`src/rtl/jtvigil_scrregs.sv`:
```
// Main CPU video control ports: scroll, rear-layer colour/enable, flip and sound latch.
// Scroll and colour values are written to shadow registers and copied to the outputs at vertical blank.
module jtvigil_scrregs #(
    parameter bit LATCH_VB = 1'b1
) (
    input  logic        clk,
    input  logic        rst,
    input  logic        cpu_cen,
    input  logic        io_cs,
    input  logic        rnw,
    input  logic [2:0]  addr,
    input  logic [7:0]  din,
    input  logic        LVBL,
    output logic [8:0]  scr1pos,
    output logic [10:0] scr2pos,
    output logic [2:0]  scr2col,
    output logic        scr2enb,
    output logic        flip,
    output logic        latch_wr,
    output logic [7:0]  snd_latch,
    output logic        pend
);

    logic [8:0]  sh_scr1pos;
    logic [10:0] sh_scr2pos;
    logic [2:0]  sh_scr2col;
    logic        sh_scr2enb;
    logic        lvbl_l;
    logic        done;
    logic        wr_ok;
    logic        xfer;

    // done blocks further updates until io_cs drops, so a long access counts once
    assign wr_ok = io_cs & ~rnw & cpu_cen & ~done;
    assign xfer  = LATCH_VB ? (lvbl_l & ~LVBL) : 1'b1;

    always_ff @(posedge clk or negedge rst) begin
        if (!rst) begin
            sh_scr1pos <= '0;
            sh_scr2pos <= '0;
            sh_scr2col <= '0;
            sh_scr2enb <= 1'b1;
            scr1pos    <= '0;
            scr2pos    <= '0;
            scr2col    <= '0;
            scr2enb    <= 1'b1;
            flip       <= 1'b0;
            latch_wr   <= 1'b0;
            snd_latch  <= '0;
            pend       <= 1'b0;
            lvbl_l     <= 1'b1;
            done       <= 1'b0;
        end else begin
            lvbl_l <= LVBL;

            if (!io_cs)
                done <= 1'b0;
            else if (wr_ok)
                done <= 1'b1;

            latch_wr <= wr_ok && (addr == 3'd6) && !latch_wr;

            if (wr_ok) begin
                case (addr)
                    3'd0: sh_scr1pos[7:0]  <= din;
                    3'd1: sh_scr1pos[8]    <= din[0];
                    3'd2: sh_scr2pos[7:0]  <= din;
                    3'd3: sh_scr2pos[10:8] <= din[2:0];
                    3'd4: begin
                        sh_scr2col <= din[2:0];
                        sh_scr2enb <= ~din[6];
                    end
                    3'd5: flip      <= din[0];
                    3'd6: snd_latch <= din;
                    default: ;
                endcase
            end

            // Nonblocking reads here see the shadow values from before any same-cycle write
            if (xfer) begin
                scr1pos <= sh_scr1pos;
                scr2pos <= sh_scr2pos;
                scr2col <= sh_scr2col;
                scr2enb <= sh_scr2enb;
            end

            if (wr_ok && (addr <= 3'd4))
                pend <= 1'b1;
            else if (xfer)
                pend <= 1'b0;
        end
    end

endmodule

```
`config.mk`:
```
export PLATFORM = asap7
export DESIGN_NAME = jtvigil_scrregs
export DESIGN_NICKNAME = d
export VERILOG_FILES = /design/src/rtl/jtvigil_scrregs.sv
export SDC_FILE = /design/constraint.sdc
export NUM_CORES = 1
export LEC_CHECK = 0
export BUFFER_PORTS_ARGS = -buffer_cell BUFx2_ASAP7_75t_R
export CAP_MARGIN = 25
export CORE_UTILIZATION = 35
export CORNER = BC
export DETAILED_ROUTE_END_ITERATION = 6
export PLACE_DENSITY = 0.61
export SYNTH_ARGS = -nofsm -noshare
export SYNTH_HDL_FRONTEND = slang
export SYNTH_SLANG_ARGS = --single-unit
export TNS_END_PERCENT = 50
```
`constraint.sdc`:
```
# times in ps, capacitances in fF
create_clock -name clk -period 320 [get_ports clk]
set_clock_uncertainty 20 [all_clocks]
set_input_delay 64 -clock clk [delete_from_list [all_inputs] [get_ports clk]]
set_output_delay 64 -clock clk [all_outputs]
set_load 0.5 [all_outputs]
```
==> out/metrics.cfg <==
[power]
p_leak_uw=0.0222
vdd_drop_max_v=0.00374
switching_share_pct=27.8
seq_power_share_pct=48.2
power-per-cell-area_mw_per_mm2=14800
p_int_uw=515
clkPwrFrac_pct=29.1
combPwrFrac_pct=22.7
switchingPower_uw=198

[timing]
relSlewSlack_pct=61.3
rsz0062_at_grt=false
finalSetupTns_ps=0
timing.fmax_ghz=4.65
setup_violations=0
worst_pin_slew_ps=124
drv_slew=0
period_share_pct=67.2
hold_viol=0
layout_min_cycle_time_ps=215

[clocking]
ctsResizeCount=0
h-tree-depth=3
hold_buffers=1
clk_pin_slew_worst_paths_ps=22
cts_setup_buffers=0
cts_tree=done
numCtsBuffers=9
cts_root_buffer=BUFx2
clk_latency_ps=44
cts_sinks=61
clockBufferDepth=2

[yosys]
synth_cells=257
synth_seq_area_share_pct=59.3
yosysWarnings=1
syn_area_sq_um=39.0
synth_cell_types=18
post_synth.cell_area_avg_sq_um=0.152
ys_ff_latch=61

[route]
first_pass_iters=3
viasPerCell=5.57
drt.antenna.violating_nets=0
wl_m3_microns=327
topRoutingLayerUsed=M5
drcViolationCount=0
drt-total-wl_microns=711
wl_m2_microns=296
routedWlPerCell_microns=1.58
vias=2503
first_iter_violations=60
wl_m4_microns=64

[critical_path]
critPathKind=reg2reg
cp.required_ps=330
ff2ff_path_depth=4
cp-end-kind=flop
cp.arrival_ps=225
r2r-start=done
ff2ff_setup_slack_ps=105
crit_start=done
start_kind=flop
path_max_fanout=16

[floorplan]
ios=52
die_w_microns=12.6
die_h_microns=12.6
die_area_sq_um=158
core_sq_um=108
start_util_pct=36.1
num_rows=38

[worst_hold_path]
hold_path.class=in2reg
whs_path_depth=2
hp-start=LVBL

[flow_run]
max_cap_viol_count=0

[final_layout]
final_common_cell=BUFx2
diodes=0
area_delta_synth_final_pct=23.6
drive_above_1_share_pct=29.5
final_cell_mix=BUFx2, DFFASRHQNx1, TIEHIx1
final_cells=449
nNetsFinal=387

[grt]
grt_overflow=0
grt_pass1_wl_microns=1140
grtUsageTotal_pct=5.66
grt_pass1_vias=2336
grt_max_degree=50

[placement]
io_buffers=51
hpwl_microns=503
dpl.cell_count=434
place_congestion=0.526

[run_status]
outcome=completed

==> cells in the mapped netlist, drive strengths merged <==
master | n | area [sq um]
AND2 | 1 | 0.0875
AND3 | 17 | 1.49
AND4 | 2 | 0.204
AND5 | 2 | 0.233
AO21 | 19 | 1.66
AOI21 | 1 | 0.117
BUF | 12 | 1.14
DFFASRHQN | 61 | 23.1
INV | 48 | 2.10
NAND2 | 45 | 3.94
NOR2 | 3 | 0.262
OA21 | 39 | 3.98
OAI21 | 1 | 0.117
OR2 | 2 | 0.175
OR5 | 3 | 0.350
TIEHI | 1 | 0.0437
==> state kept, by name, indices dropped and copies added (netlist names) <==
signal,cells
done,1
flip,1
latch_wr,1
lvbl_l,1
pend,1
scr1pos,9
scr2col,3
scr2enb,1
scr2pos,11
sh_scr1pos,9
sh_scr2col,3
sh_scr2enb,1
sh_scr2pos,11
snd_latch,8
==> metrics by stage <==
step	setup slack, ps	cell area [sq um]	util, %	hold slack [ps]	power [uW]
floorplan	114	41.6	-	18.2	458
global placement	76.3	46.6	43.1	23.5	514
detailed placement	73.9	46.6	43.1	22.1	515
CTS	108	48.2	44.6	8.19	717
global route	99.1	48.2	44.6	5.31	737
finish	105	48.2	44.6	8.88	713
==> worst paths after layout <==
kind                                      end
worst max-delay path            sh_scr1pos[1]
worst min-delay path                   lvbl_l
worst max register to register  sh_scr1pos[1]
worst min register to register       latch_wr
max in group asynchronous                flip
min in group asynchronous          scr2col[0]
==> worst max-delay path, stage by stage, from the launching register on <==
cell	delay [ps]
DFFASRHQNx1	54
NAND2x1	12
OR5x1	72
NAND2x1	20
OA21x2	18
==> final cells by class <==
| type | instances | area [sq um] |
|---|---|---|
| Fill cell | 588 | 59.8 |
| Sequential cell | 61 | 23.1 |
| Multi-Input combinational cell | 135 | 12.6 |
| Timing Repair Buffer | 54 | 3.97 |
| Tie cell | 61 | 2.67 |
| Tap cell | 76 | 2.22 |
| Inverter | 48 | 2.10 |
| Clock buffer | 14 | 1.55 |
==> cells by family (layout without fill, tap and decap cells) <==
logic type             Yosys count  count (layout)  share of synthesized area (%)
AND/OR/NAND/NOR                 75              75                           17.3
flip-flops                      61              61                           59.3
AO/OA/AOI/OAI                   60              60                           15.1
buffers and inverters           60             116                           8.30
other                            1              61                          0.112
==> layer usage <==
| layer | track usage [%] | vias up |
|---|---|---|
| M1 | - | 972 |
| M2 | 13.2 | 1366 |
| M3 | 10.1 | 134 |
| M4 | 2.66 | 31 |
| M5 | 2.09 | 0 |
| M6 | 0 | 0 |
| M7 | 0 | - |
==> power by group through the flow <==
stage	clock (uW)	combinational, uW	sequential [uW]
6_report	207	162	344
5_1_grt	218	173	347
4_1_cts	209	164	344
3_5_place_dp	0	163	352
3_3_place_gp	0	162	352
2_1_floorplan	0	109	349
Power figures use the tool's default switching activity.
